--- config.mk ---
export PLATFORM = asap7
export DESIGN_NAME = xcom_cmd_fifo
export DESIGN_NICKNAME = d
export VERILOG_FILES = /design/src/rtl/xcom_cmd_fifo.sv
export SDC_FILE = /design/constraint.sdc
export NUM_CORES = 1
export LEC_CHECK = 0
export BUFFER_PORTS_ARGS = -buffer_cell BUFx2_ASAP7_75t_R
export CORE_AREA = 1 1 42.4 42.6
export CORNER = TC
export DETAILED_ROUTE_END_ITERATION = 7
export DIE_AREA = 0 0 43.4 43.6
export GPL_TIMING_DRIVEN = 0
export PLACE_DENSITY = 0.37
export SYNTH_ARGS = -nofsm -noshare
export SYNTH_HDL_FRONTEND = slang
export SYNTH_SLANG_ARGS = --single-unit
--- constraint.sdc ---
# times in ps, capacitances in fF
create_clock -name c_clk -period 320 [get_ports c_clk]
set_input_delay 16 -clock c_clk [delete_from_list [all_inputs] [get_ports c_clk]]
set_output_delay 16 -clock c_clk [all_outputs]
set_load 0.5 [all_outputs]
--- src/rtl/xcom_cmd_fifo.sv ---
// rtl/xcom_cmd_fifo.sv - tProc-to-XCOM command queue
// Buffers {op, dt1, dt2} commands and issues one per ready window, then holds off HOLD cycles.
module xcom_cmd_fifo #(
  parameter int DEPTH = 8,
  parameter int HOLD  = 4
) (
  input  logic                     c_clk,
  input  logic                     c_rst_i,
  input  logic                     cmd_en_i,
  input  logic [4:0]               cmd_op_i,
  input  logic [31:0]              cmd_dt1_i,
  input  logic [31:0]              cmd_dt2_i,
  input  logic                     ovf_clr_i,
  input  logic                     qp_rdy_i,
  output logic                     qp_en_o,
  output logic [4:0]               qp_op_o,
  output logic [31:0]              qp_dt1_o,
  output logic [31:0]              qp_dt2_o,
  output logic                     cmd_full_o,
  output logic                     cmd_empty_o,
  output logic [$clog2(DEPTH):0]   cmd_cnt_o,
  output logic                     cmd_ovf_o,
  output logic                     busy_o
);

  localparam int PW = $clog2(DEPTH);
  localparam int CW = PW + 1;

  typedef enum logic [1:0] {ST_IDLE, ST_ISSUE, ST_HOLD} state_t;

  state_t          state_q, state_d;
  logic [PW-1:0]   wr_ptr_q, wr_ptr_d;
  logic [PW-1:0]   rd_ptr_q, rd_ptr_d;
  logic [CW-1:0]   cnt_q, cnt_d;
  logic [3:0]      hold_q, hold_d;
  logic            qp_en_q, qp_en_d;
  logic [4:0]      qp_op_q, qp_op_d;
  logic [31:0]     qp_dt1_q, qp_dt1_d;
  logic [31:0]     qp_dt2_q, qp_dt2_d;
  logic            ovf_q, ovf_d;
  logic [68:0]     mem_q [DEPTH];

  logic full, empty, push_ok, pop;

  assign full    = (cnt_q == CW'(DEPTH));
  assign empty   = (cnt_q == '0);
  assign push_ok = cmd_en_i & ~full;
  // The head is popped at the end of the strobe cycle; it was latched on entry.
  assign pop     = (state_q == ST_ISSUE);

  always_comb begin
    state_d  = state_q;
    wr_ptr_d = wr_ptr_q;
    rd_ptr_d = rd_ptr_q;
    cnt_d    = cnt_q;
    hold_d   = hold_q;
    qp_en_d  = 1'b0;
    qp_op_d  = qp_op_q;
    qp_dt1_d = qp_dt1_q;
    qp_dt2_d = qp_dt2_q;
    ovf_d    = ovf_q;

    if (push_ok) wr_ptr_d = wr_ptr_q + 1'b1;
    if (pop)     rd_ptr_d = rd_ptr_q + 1'b1;

    case ({push_ok, pop})
      2'b10:   cnt_d = cnt_q + 1'b1;
      2'b01:   cnt_d = cnt_q - 1'b1;
      default: cnt_d = cnt_q;
    endcase

    // A dropped push outranks a same-cycle clear.
    if (cmd_en_i && full)  ovf_d = 1'b1;
    else if (ovf_clr_i)    ovf_d = 1'b0;

    case (state_q)
      ST_IDLE: begin
        if (!empty && qp_rdy_i) begin
          state_d = ST_ISSUE;
          qp_en_d = 1'b1;
          {qp_op_d, qp_dt1_d, qp_dt2_d} = mem_q[rd_ptr_q];
        end
      end
      ST_ISSUE: begin
        state_d = ST_HOLD;
        hold_d  = '0;
      end
      ST_HOLD: begin
        if (hold_q == 4'(HOLD - 1)) state_d = ST_IDLE;
        else                        hold_d  = hold_q + 1'b1;
      end
      default: state_d = ST_IDLE;
    endcase
  end

  always_ff @(posedge c_clk) begin
    if (c_rst_i) begin
      state_q  <= ST_IDLE;
      wr_ptr_q <= '0;
      rd_ptr_q <= '0;
      cnt_q    <= '0;
      hold_q   <= '0;
      qp_en_q  <= 1'b0;
      qp_op_q  <= '0;
      qp_dt1_q <= '0;
      qp_dt2_q <= '0;
      ovf_q    <= 1'b0;
    end else begin
      state_q  <= state_d;
      wr_ptr_q <= wr_ptr_d;
      rd_ptr_q <= rd_ptr_d;
      cnt_q    <= cnt_d;
      hold_q   <= hold_d;
      qp_en_q  <= qp_en_d;
      qp_op_q  <= qp_op_d;
      qp_dt1_q <= qp_dt1_d;
      qp_dt2_q <= qp_dt2_d;
      ovf_q    <= ovf_d;
    end
  end

  always_ff @(posedge c_clk) begin
    if (!c_rst_i && push_ok) mem_q[wr_ptr_q] <= {cmd_op_i, cmd_dt1_i, cmd_dt2_i};
  end

  assign qp_en_o     = qp_en_q;
  assign qp_op_o     = qp_op_q;
  assign qp_dt1_o    = qp_dt1_q;
  assign qp_dt2_o    = qp_dt2_q;
  assign cmd_full_o  = full;
  assign cmd_empty_o = empty;
  assign cmd_cnt_o   = cnt_q;
  assign cmd_ovf_o   = ovf_q;
  assign busy_o      = (state_q != ST_IDLE) || !empty;

endmodule

==> results by group, run 1 <==
Run status
  • Result of the run: finished, violations left
  • Violations in the final reports: setup timing

Drt
  • Violation count after the first detailed-route iteration: 507
  • Total iterations of the first detailed-routing run: 4
  • Via count of the routed design: 29.2k
  • Antenna violation net count after detailed routing: 0
  • Drt drc: 0
  • Routed vias/inst: 7.25
  • DRT Wirelength: 13500 um
  • Post-DR wirelength/cell: 3.36 um

Yosys
  • Sequential-to-total area share from yosys stat: 0.456
  • Area contributors post-synth: DFFHQNx1 (46%), NOR2x1 (10%), AO21x1 (10%), OA211x2 (8.0%), NAND2x1 (7.5%)
  • Main flop type after synthesis: DFFHQNx1
  • Unique masters post-synth: 35
  • Area share of the largest cell type after synthesis: 0.456
  • FF+latch count, synth: 639
  • Leading area contributor after synthesis: DFFHQNx1
  • Gate count after technology mapping: 3102
  • Async SR Flop Fraction: 0
  • Synthesized area per cell: 0.132 um2
  • Mapped Area: 409 um2
  • Count of synthesis-stage warnings from yosys: 1
  • Total nets after synthesis: 3177

Timing
  • Clock period minus final worst setup slack: 322 ps
  • Highest attainable clock frequency: 3100 MHz
  • Setup slack after layout: -2.47 ps
  • Worst-Margin Slew: 87.3 ps
  • Part of the cycle the worst path needs: 1.01
  • Unrepaired setup endpoints after global routing: true
  • Post-Route Skew: 10.2 ps
  • Slew headroom: 0.727
  • Final Slew Violations: 0
  • Endpoints failing setup: 11
  • Final hold violations: 0

Setup path
  • Reg-to-reg startpoint: cmd_cnt_o[1]$_SDFFE_PP0P_
  • Arrival time worst endpoint: 407 ps
  • Cell type of the slowest stage on the worst timing path: DFFHQNx2
  • Worst flop-to-flop path endpoint: mem_q[6][16]$_DFFE_PP_
  • Largest fanout on the critical path: 10
  • Worst reg-to-reg path cell count: 8
  • Launching element type of the critical path: flip-flop
  • Cells traversed along the worst timing path: NAND3x2, OAI21x1, OR5x1, BUFx10, BUFx3, BUFx12f, NAND2x1, OA21x2
  • Number of buffers and inverters on the critical path: 3
  • Worst Path Required: 404 ps
  • Peak per-stage delay on the critical path: 72 ps
  • Setup CP Type: flip-flop to flip-flop
  • Cell family contributing the most delay on the critical path: simple AND/OR/NAND/NOR gates
  • Critical path capture point type: flip-flop
  • Worst R2R Setup Slack: -2 ps

Die
  • Initial core utilization: 0.239
  • Cell Rows: 153
  • Chip height: 43.6 um
  • Area of the core: 1710 um2
  • Top-level I/O count: 152
  • Width of the die: 43.4 um
  • Total die area: 1890 um2

Power and ir drop
  • PwrDens: 16300 nW/um2
  • Power consumption: 7720 uW
  • Total leakage power: 0.458 uW
  • Max VDD drop: 5270 uV

Hold path
  • Worst hold path cell count: 6
  • Worst min-delay path startpoint: cmd_dt1_i[23]
  • Hold Path Class: primary input to flip-flop
  • Hold endpoint: mem_q[5][55]$_DFFE_PP_

Clock tree
  • Num CTS Buffers: 41
  • Clock network latency to the later pin of the worst-skew pair: 103 ps
  • Sinks on Clock Net: 639
  • Clock Path Buffers: 3
  • CTS H-tree depth: 2
  • Clock transition at path regs: 18 ps
  • Master cell of the clock root buffer: BUFx8
  • TritonCTS clock tree: built

Global routing
  • Via count of the first global-routing pass: 25.9k
  • Total track usage: 0.0830
  • Global-route wire length before repair: 18400 um
  • Congestion Overflow GR: 0
  • Largest net degree at the start of global routing: 22

Placed design
  • Post-DP Area: 431 um2
  • Port Buf Inserts: 151
  • Routability Congestion: 0.549
  • Sum of net half-perimeters after detailed placement: 8920 um

Cells and area
  • Net total in the final layout: 3687
  • Share of post-route cells with drive strength above 1: 0.326
  • Count of antenna diodes in the layout: 0
  • Utilization of the core after routing: 0.277
  • Layout overhead on the synthesized area: 15.7%
  • Cell area after layout: 473 um2

Job
  • Max capacitance violation total: 0
## synthesized netlist by cell type, drive strengths merged (2+ instances only)
cell / n
AND3: 12
NAND2: 351
XOR2: 3
OR4: 71
OR5: 2
OA21: 71
DFFHQN: 639
XNOR2: 4
INV: 364
BUF: 228
AO22: 71
OR2: 2
NOR2: 488
AND2: 15
AND4: 6
AO21: 488
AOI21: 2
OA211: 279
OR3: 3
## layout make-up
class | count | area (um2)
fillers | 7944 | 1240
well taps | 383 | 11.2
multi-input cells | 1871 | 179
flip-flops and latches | 639 | 186
clock buffers | 60 | 15.8
clock inverters | 14 | 1.41
plain buffers | 225 | 28.4
repair buffers | 470 | 34.7
inverters | 364 | 16.0
## flip-flops by register name, indices dropped and copies added, names as in the netlist, 2 cells and up
register / count
qp_dt1_o: 32
mem_q: 552
qp_op_o: 5
hold_q: 4
state_q: 2
cmd_cnt_o: 4
qp_dt2_o: 32
rd_ptr_q: 3
wr_ptr_q: 3
## metal layers
layer	vias up	GRT usage	wire length, um
M7	-	0	0
M6	0	0	0
M5	2	0.0117	221
M4	162	0.0129	525
M3	956	0.168	6410
M2	16900	0.210	6380
M1	11200	-	-
## layout by cell type, fill, tap and decap left out, drive strengths merged, types with 71 or more instances in the layout
cell,n
NOR2,488
NAND2,351
OA211,279
AO22,71
INV,377
AO21,488
BUF,755
OR4,71
DFFHQN,639
OA21,71
## report_power, final
part	internal [uW]	leakage (uW)	switching (uW)
sequential	3360	0.142	410
combinational	1070	0.291	899
clock	1050	0.0258	933
total	5480	0.458	2240
## metrics by stage
step                      setup slack (ps)  cells  hold WS [ps]  TNS (ps)
after floorplan                       14.0   3102          10.7         0
after global placement               -40.9   3636          42.8     -1346
after detailed placement             -39.5   3636          43.3     -1508
after CTS                            0.887   4015          1.45         0
after global routing                 -14.3   4026          5.05      -251
final                                -2.47   4026          10.8     -13.2
## tightest hold or removal path, stage by stage
cell and delay, ps:
BUFx2 15, BUFx2 17, BUFx2 17, BUFx2 17, BUFx2 25, AO21x1 24
## worst max path at each step
stage                                          from                         to  slack (ps)  cells after the start
after floorplan           cmd_cnt_o[2]$_SDFFE_PP0P_  cmd_cnt_o[2]$_SDFFE_PP0P_          14                      9
after global placement     rd_ptr_q[1]$_SDFFE_PP0P_    qp_op_o[1]$_SDFFE_PP0P_         -41                      6
after detailed placement   rd_ptr_q[1]$_SDFFE_PP0P_    qp_op_o[1]$_SDFFE_PP0P_         -39                      6
after CTS                 cmd_cnt_o[1]$_SDFFE_PP0P_     mem_q[5][54]$_DFFE_PP_         0.9                      6
after global routing      cmd_cnt_o[1]$_SDFFE_PP0P_     mem_q[6][23]$_DFFE_PP_         -14                      7
final                     cmd_cnt_o[1]$_SDFFE_PP0P_     mem_q[6][16]$_DFFE_PP_          -2                      8
## cells by family (layout without fill, tap and decap cells)
kind of cell | Yosys count | after routing | synth area share
buffers and inverters | 592 | 1133 | 0.107
AND/OR/NAND/NOR | 951 | 951 | 0.208
adder cells (fa/ha/maj) | 1 | 1 | 0.000500
XOR/XNOR | 7 | 7 | 0.00275
AO/OA/AOI/OAI | 912 | 912 | 0.226
flip-flops | 639 | 639 | 0.456
## repair_timing
| action | CTS | global route |
|---|---|---|
| hold buffers | 301 | 0 |
| pin swaps | 2 | 7 |
| setup buffers | 6 | 11 |
| gates cloned | 0 | 1 |
| resized for setup | 22 | 23 |
| endpoints found under the setup margin | 310 | 281 |
| endpoints found under the hold margin | 567 | 0 |
Note: power is estimated with default switching activity, not from simulation.
==> run 2: changes to the inputs <==
ABC_AREA = 1   (was not set)
CORE_AREA = 1 1 47.1 47.3   (was 1 1 42.4 42.6)
DIE_AREA = 0 0 48.1 48.3   (was 0 0 43.4 43.6)
==> results by group, run 2 <==
Run status
  • Result of the run: finished, violations left
  • Violations in the final reports: setup timing

Yosys
  • Combinational family with the most area after synthesis: simple AND/OR/NAND/NOR gates
  • Adder-cell area share of the yosys netlist: 0.000402 (-0.0000972)
  • FF+latch count, synth: 639 (unchanged)
  • Async SR Flop Fraction: 0 (unchanged)
  • Leading area contributor after synthesis: DFFHQNx1
  • Count of synthesis-stage warnings from yosys: 1 (unchanged)
  • Mapped Area: 507 um2 (+24%)
  • Gate count after technology mapping: 4147 (+34%)
  • Commonest cells in the netlist: DFFHQNx1 (639), NAND2x1 (633), AO21x1 (556), OR4x1 (483), BUFx2 (370)
  • Main flop type after synthesis: DFFHQNx1
  • Unique masters post-synth: 29 (-17%)
  • Total nets after synthesis: 4222 (+33%)
  • Fraction of the mapped netlist area in simple logic gates: 0.275 (+0.0667)
  • Leading cell type by number of instances after synthesis: DFFHQNx1
  • Sequential-to-total area share from yosys stat: 0.367 (-0.0887)
  • Area fraction in compound gates after synthesis: 0.259 (+0.0329)
  • Xor-xnor portion of the synthesized cell area: 0.000316 (-0.00243)
  • Synthesized area per cell: 0.122 um2 (-7.1%)
  • Area share of the largest cell type after synthesis: 0.367 (-0.0887)
  • Area contributors post-synth: DFFHQNx1 (37%), NAND2x1 (11%), OR4x1 (9.7%), AO21x1 (9.6%), OAI21x1 (8.1%)

Cells and area
  • Number of flip-flops in the largest register: 552 (unchanged)
  • Top library cells by usage in the layout, fill and taps aside: DFFHQNx1 (638), NAND2x1 (633), BUFx2 (576)
  • Count of antenna diodes in the layout: 0 (unchanged)
  • Most flop-heavy register: mem_q
  • Net total in the final layout: 4557 (+24%)
  • Layout overhead on the synthesized area: 12.1%
  • Number of standard cells in the layout, taps in and fillers out: 4941 (+23%)
  • Share of post-route cells with drive strength above 1: 0.182 (-0.144)
  • Leading cell type in the layout, fill and taps excluded: DFFHQNx1

Clock tree
  • Sinks on Clock Net: 639 (unchanged)
  • Clock network latency to the later pin of the worst-skew pair: 93 ps (-10 ps)
  • TritonCTS clock tree: built
  • Clock Path Buffers: 3 (unchanged)
  • Clock transition at path regs: 19 ps (about the same)
  • Num CTS Buffers: 42 (+2.4%)
  • Master cell of the clock root buffer: BUFx16f
  • CTS H-tree depth: 2 (unchanged)

Placed design
  • Port Buf Inserts: 150 (-0.66%)
  • Total placed cells including tap cells: 4725 (+30%)
  • Routability Congestion: 0.588 (+7.2%)
  • Sum of net half-perimeters after detailed placement: 14200 um (+59%)

Timing
  • Worst-Margin Slew: 145 ps (+57.4 ps)
  • Slew headroom: 0.548 (-0.179)
  • Clock period minus final worst setup slack: 340 ps (+17.4 ps)
  • Endpoints failing setup: 500 (+489)
  • Final Slew Violations: 0 (unchanged)
  • Setup TNS after final layout: -3174 ps (-3161 ps)
  • Post-Route Skew: 10.4 ps (+0.180 ps)
  • Highest attainable clock frequency: 2940 MHz (-5.1%)
  • Setup slack after layout: -19.9 ps (-17.4 ps)
  • Min Hold Slack: 11.8 ps (+1.01 ps)
  • Unrepaired setup endpoints after global routing: true
  • Part of the cycle the worst path needs: 1.06 (+0.0544)
  • Final hold violations: 0 (unchanged)

Drt
  • Drt drc: 0 (unchanged)
  • Violation count after the first detailed-route iteration: 548 (+8.1%)
  • Total iterations of the first detailed-routing run: 4 (unchanged)
  • DRT Wirelength: 19300 um (+43%)
  • Post-DR wirelength/cell: 3.92 um (+16%)
  • Via count of the routed design: 39.3k (+35%)
  • Antenna violation net count after detailed routing: 0 (unchanged)
  • Routed vias/inst: 7.96 (+9.8%)

Global routing
  • Global-route wire length before repair: 26000 um (+41%)
  • GRT M2 Usage: 0.237 (+0.0262)
  • Total track usage: 0.0970 (+0.0140)
  • Largest net degree at the start of global routing: 21 (-4.5%)
  • Via count of the first global-routing pass: 34.3k (+33%)
  • Global routing M3 resource utilization: 0.201 (+0.0330)
  • Congestion Overflow GR: 0 (unchanged)
  • Grt peak-use layer: M2
  • Global routing usage on M4: 0.0206 (+0.00774)

Setup path
  • Worst flop-to-flop path endpoint: mem_q[1][40]$_DFFE_PP_
  • Cells traversed along the worst timing path: INVx3, NOR2x1, AOI21x1, NAND2x2, BUFx12f, BUFx12f, BUFx12f, OR4x1, NAND2x1
  • Cell family contributing the most delay on the critical path: buffers and inverters
  • Launching element type of the critical path: flip-flop
  • Worst R2R Setup Slack: -20 ps (-17 ps)
  • Reg-to-reg startpoint: cmd_cnt_o[2]$_SDFFE_PP0P_
  • Worst Path Required: 394 ps (-10 ps)
  • Most Frequent Cell on Critical Path: BUFx12f
  • Cell type of the slowest stage on the worst timing path: DFFHQNx2
  • Peak per-stage delay on the critical path: 70 ps (-2 ps)
  • Largest fanout on the critical path: 10 (unchanged)
  • Number of buffers and inverters on the critical path: 4 (+1)
  • Critical path capture point type: flip-flop
  • Arrival time worst endpoint: 414 ps (+8 ps)
  • Worst reg-to-reg path cell count: 9 (+1)
  • Setup CP Type: flip-flop to flip-flop

Power and ir drop
  • PwrDens: 14900 nW/um2 (-8.7%)
  • Power consumption: 8480 uW (+9.8%)
  • Max VDD drop: 4570 uV (-13%)
  • Total leakage power: 0.512 uW (+12%)

Job
  • Max capacitance violation total: 0 (unchanged)

Hold path
  • Hold Path Class: primary input to flip-flop
  • Hold endpoint: mem_q[3][28]$_DFFE_PP_
  • Worst hold path cell count: 5 (-1)
  • Worst min-delay path startpoint: cmd_dt2_i[28]

Die
  • Chip height: 48.3 um (+11%)
  • Cell Rows: 171 (+12%)
  • Total die area: 2320 um2 (+23%)
  • Top-level I/O count: 152 (unchanged)
  • Initial core utilization: 0.239 (-0.000591)
  • Width of the die: 48.1 um (+11%)
  • Area of the core: 2130 um2 (+24%)
==> run 2: worst max path at each step <==
| stage | start | end | slack, ps | cells after the start |
|---|---|---|---|---|
| after floorplan | state_q[1]$_SDFFE_PP0P_ | cmd_cnt_o[2]$_SDFFE_PP0P_ | 6 | 10 |
| after global placement | cmd_cnt_o[2]$_SDFFE_PP0P_ | qp_dt1_o[3]$_SDFFE_PP0P_ | -95 | 9 |
| after detailed placement | cmd_cnt_o[2]$_SDFFE_PP0P_ | qp_dt1_o[3]$_SDFFE_PP0P_ | -93 | 9 |
| after CTS | cmd_cnt_o[1]$_SDFFE_PP0P_ | mem_q[3][40]$_DFFE_PP_ | -20 | 8 |
| after global routing | cmd_cnt_o[2]$_SDFFE_PP0P_ | mem_q[1][40]$_DFFE_PP_ | -32 | 9 |
| final | cmd_cnt_o[2]$_SDFFE_PP0P_ | mem_q[1][40]$_DFFE_PP_ | -20 | 9 |
==> run 2: cell type report <==
cell class	instances	area [um2]
timing repair buffer	292	21.7
tap	428	12.5
fill	9750	1560
clock buffer	66	22.2
multi-input combinational	2777	271
buffer	426	40.5
sequential	639	186
inverter	304	13.5
clock inverter	9	0.773
==> run 2: cells by family (layout without fill, tap and decap cells) <==
kind of cell,Yosys count,count (layout)
and+or+nand+nor,1508,1508
DFF,639,639
xor gates and xnor gates,1,1
AOI/OAI and AO/OA,1267,1267
buffers and inverters,731,1097
adders and majority gates,1,1
==> run 2: metal layers <==
metal  wire (um)  up-vias
M2          8600    23000
M5           276        0
M3          9420     1399
M7             0        -
M4          1050      179
M1             -    14700
M6             0        0
==> run 2: tightest hold or removal path: stages <==
cell and delay, ps:
BUFx2 15, BUFx2 17, INVx1 33, OR3x1 28
NAND2x1 8
==> run 2: stage by stage <==
step           area [um2]  utilization  worst slack (ps)
4_1_cts               567        0.267             -20.0
3_3_place_gp          531        0.250             -94.9
3_5_place_dp          531        0.250             -92.8
6_report              569        0.267             -19.9
5_1_grt               569        0.267             -31.6
2_1_floorplan         507            -              6.39
==> run 2: timing repair <==
action                     in CTS  in global routing
setup buffers                  11                  1
setup endpoints to repair     623                621
gates resized for setup       134                 39
hold endpoints to repair      574                  0
pin swaps                       4                  0
hold buffers                  128                  0
cloned                          2                  0
==> run 2: power breakdown <==
group	switching (uW)	internal, uW
registers	353	3260
logic	1330	1020
clock network	966	1550
==> run 3: changes to the inputs <==
PLACE_DENSITY = 0.39   (was 0.37)
==> results by group, run 3 (synthesis gave the netlist of run 2 again) <==
Die
  • Width of the die: 48.1 um (unchanged)
  • Cell Rows: 171 (unchanged)
  • Top-level I/O count: 152 (unchanged)
  • Initial core utilization: 0.239 (unchanged)
  • Area of the core: 2130 um2 (unchanged)
  • Total die area: 2320 um2 (unchanged)
  • Chip height: 48.3 um (unchanged)

Cells and area
  • Fill cell total of the finished layout: 9745 (-0.051%)
  • Number of flip-flops in the largest register: 552 (unchanged)
  • Layout overhead on the synthesized area: 14.3%
  • Count of antenna diodes in the layout: 0 (unchanged)
  • Number of standard cells in the layout, taps in and fillers out: 4985 (+0.89%)
  • Top library cells by usage in the layout, fill and taps aside: DFFHQNx1 (638), NAND2x1 (633), AO21x1 (556)
  • Cell area after layout: 580 um2 (+1.9%)
  • Most flop-heavy register: mem_q
  • Leading cell type in the layout, fill and taps excluded: DFFHQNx1
  • Share of post-route cells with drive strength above 1: 0.191 (+0.00855)
  • Net total in the final layout: 4599 (+0.92%)

Setup path
  • Worst R2R Setup Slack: -33 ps (-13 ps)
  • Arrival time worst endpoint: 428 ps (+14 ps)
  • Reg-to-reg startpoint: cmd_cnt_o[2]$_SDFFE_PP0P_
  • CP Launch Point: cmd_cnt_o[2]$_SDFFE_PP0P_
  • Worst Path Required: 395 ps (about the same)
  • Launching element type of the critical path: flip-flop
  • Critical path capture point type: flip-flop
  • Setup CP Type: flip-flop to flip-flop
  • Largest fanout on the critical path: 8 (-2)

Timing
  • Slew headroom: 0.555 (+0.00728)
  • Final hold violations: 0 (unchanged)
  • Post-Route Skew: 11.9 ps (+1.50 ps)
  • Clock period minus final worst setup slack: 353 ps (+13.5 ps)
  • Endpoints failing setup: 555 (+11%)
  • Highest attainable clock frequency: 2830 MHz (-3.8%)
  • Setup slack after layout: -33.3 ps (-13.5 ps)
  • Final Slew Violations: 0 (unchanged)
  • Unrepaired setup endpoints after global routing: true
  • Part of the cycle the worst path needs: 1.10 (+0.0421)
  • Worst-Margin Slew: 142 ps (-2.33 ps)
  • Setup TNS after final layout: -10106 ps (-6932 ps)

Clock tree
  • Master cell of the clock root buffer: BUFx16f
  • Clock Path Buffers: 3 (unchanged)
  • Clock transition at path regs: 15 ps (-4 ps)
  • Clock network latency to the later pin of the worst-skew pair: 94 ps (about the same)
  • TritonCTS clock tree: built
  • Sinks on Clock Net: 639 (unchanged)
  • CTS H-tree depth: 2 (unchanged)
  • Num CTS Buffers: 42 (unchanged)

Placed design
  • Total placed cells including tap cells: 4725 (unchanged)
  • Port Buf Inserts: 150 (unchanged)
  • Post-DP Area: 531 um2 (unchanged)
  • Sum of net half-perimeters after detailed placement: 14100 um (-0.55%)
  • Routability Congestion: 0.588 (about the same)

Global routing
  • Congestion Overflow GR: 0 (unchanged)
  • Via count of the first global-routing pass: 34.5k (+0.49%)
  • Global-route wire length before repair: 26300 um (+1.2%)
  • Total track usage: 0.0982 (+0.00125)
  • Largest net degree at the start of global routing: 23 (+9.5%)

Power and ir drop
  • Total leakage power: 0.535 uW (+4.5%)
  • Power consumption: 8500 uW (+0.35%)
  • PwrDens: 14700 nW/um2 (-1.6%)
  • Max VDD drop: 4970 uV (+8.8%)

Hold path
  • Hold Path Class: primary input to flip-flop
  • Worst min-delay path startpoint: cmd_dt1_i[12]

Drt
  • Total iterations of the first detailed-routing run: 6 (+2)
  • Post-DR wirelength/cell: 3.97 um (+1.5%)
  • M3 wire length: 9510 um (+0.96%)
  • M2 Wirelength: 8700 um (+1.1%)
  • WL M4: 1210 um (+16%)
  • Violation count after the first detailed-route iteration: 534 (-2.6%)
  • Antenna violation net count after detailed routing: 0 (unchanged)
  • Drt drc: 0 (unchanged)
  • Routed vias/inst: 8.11 (+1.9%)
  • Via count of the routed design: 40.4k (+2.8%)
  • DRT Wirelength: 19800 um (+2.4%)

Job
  • Max capacitance violation total: 0 (unchanged)

Run status
  • Result of the run: finished, violations left
  • Violations in the final reports: setup timing
## run 3: cell types whose count changed in the layout (fill, tap and decap cells not counted), moves of 3 or more
cell | previous run | this run
BUFx4 | 5 | 8
BUFx3 | 68 | 74
INVx5 | 0 | 7
BUFx2 | 576 | 546
BUFx12f | 29 | 54
BUFx6f | 32 | 61
INVx3 | 9 | 12
## run 3: path summary, 6_finish.rpt
path                                  to  cells after the start
hold / removal    mem_q[3][44]$_DFFE_PP_                      5
setup / recovery  mem_q[0][52]$_DFFE_PP_                     11
hold reg to reg   mem_q[3][68]$_DFFE_PP_                      2
setup reg to reg  mem_q[0][52]$_DFFE_PP_                     11
## run 3: layout make-up
| cell class | instances | area [um2] | area share |
|---|---|---|---|
| inverters | 304 | 13.6 | 0.0235 |
| clock inverters | 20 | 2.30 | 0.00397 |
| multi-input cells | 2777 | 271 | 0.468 |
| flip-flops and latches | 639 | 186 | 0.321 |
| repair buffers | 339 | 30.3 | 0.0522 |
| plain buffers | 421 | 42.6 | 0.0735 |
| well taps | 428 | 12.5 | 0.0215 |
| clock buffers | 57 | 20.7 | 0.0357 |
## run 3: where the power goes
part / internal, uW / switching [uW] / leakage [uW]
registers: 3260 / 354 / 0.142
logic: 1070 / 1340 / 0.357
clock network: 1480 / 1000 / 0.0356
total: 5810 / 2700 / 0.535
## run 3: critical path, cell delays in order (launching register included)
cell and delay [ps]:
DFFHQNx2 66, INVx3 13, NOR2x1 12, AOI21x1 32
NAND2x2 22, BUFx12f 29, BUFx16f 23, BUFx12f 18
BUFx3 33, BUFx12f 18, OR4x1 34, NAND2x1 12
## run 3: per-stage QoR
step / utilization / setup WS (ps) / hold WS [ps]
floorplan: - / 6.39 / 36.2
global placement: 0.250 / -79.4 / 61.4
detailed placement: 0.250 / -78.7 / 61.9
CTS: 0.269 / -16.4 / 0.547
global route: 0.273 / -32.7 / 7.03
finish: 0.273 / -33.3 / 13.1
## run 3: per-layer routing
layer,global-route usage,share of wire,vias to the layer above
M7,0.000523,0.00061,-
M6,0,0,2
M5,0.0138,0.019,2
M4,0.0194,0.061,202
M3,0.201,0.48,1865
M2,0.242,0.44,23600
M1,-,-,14800
## run 3: what timing repair did
action,4_1_cts,5_1_grt
endpoints found under the hold margin,566,0
hold buffers,117,0
setup buffers,32,21
pin swaps,6,26
endpoints found under the setup margin,623,615
gates resized for setup,216,122
cloned,12,10
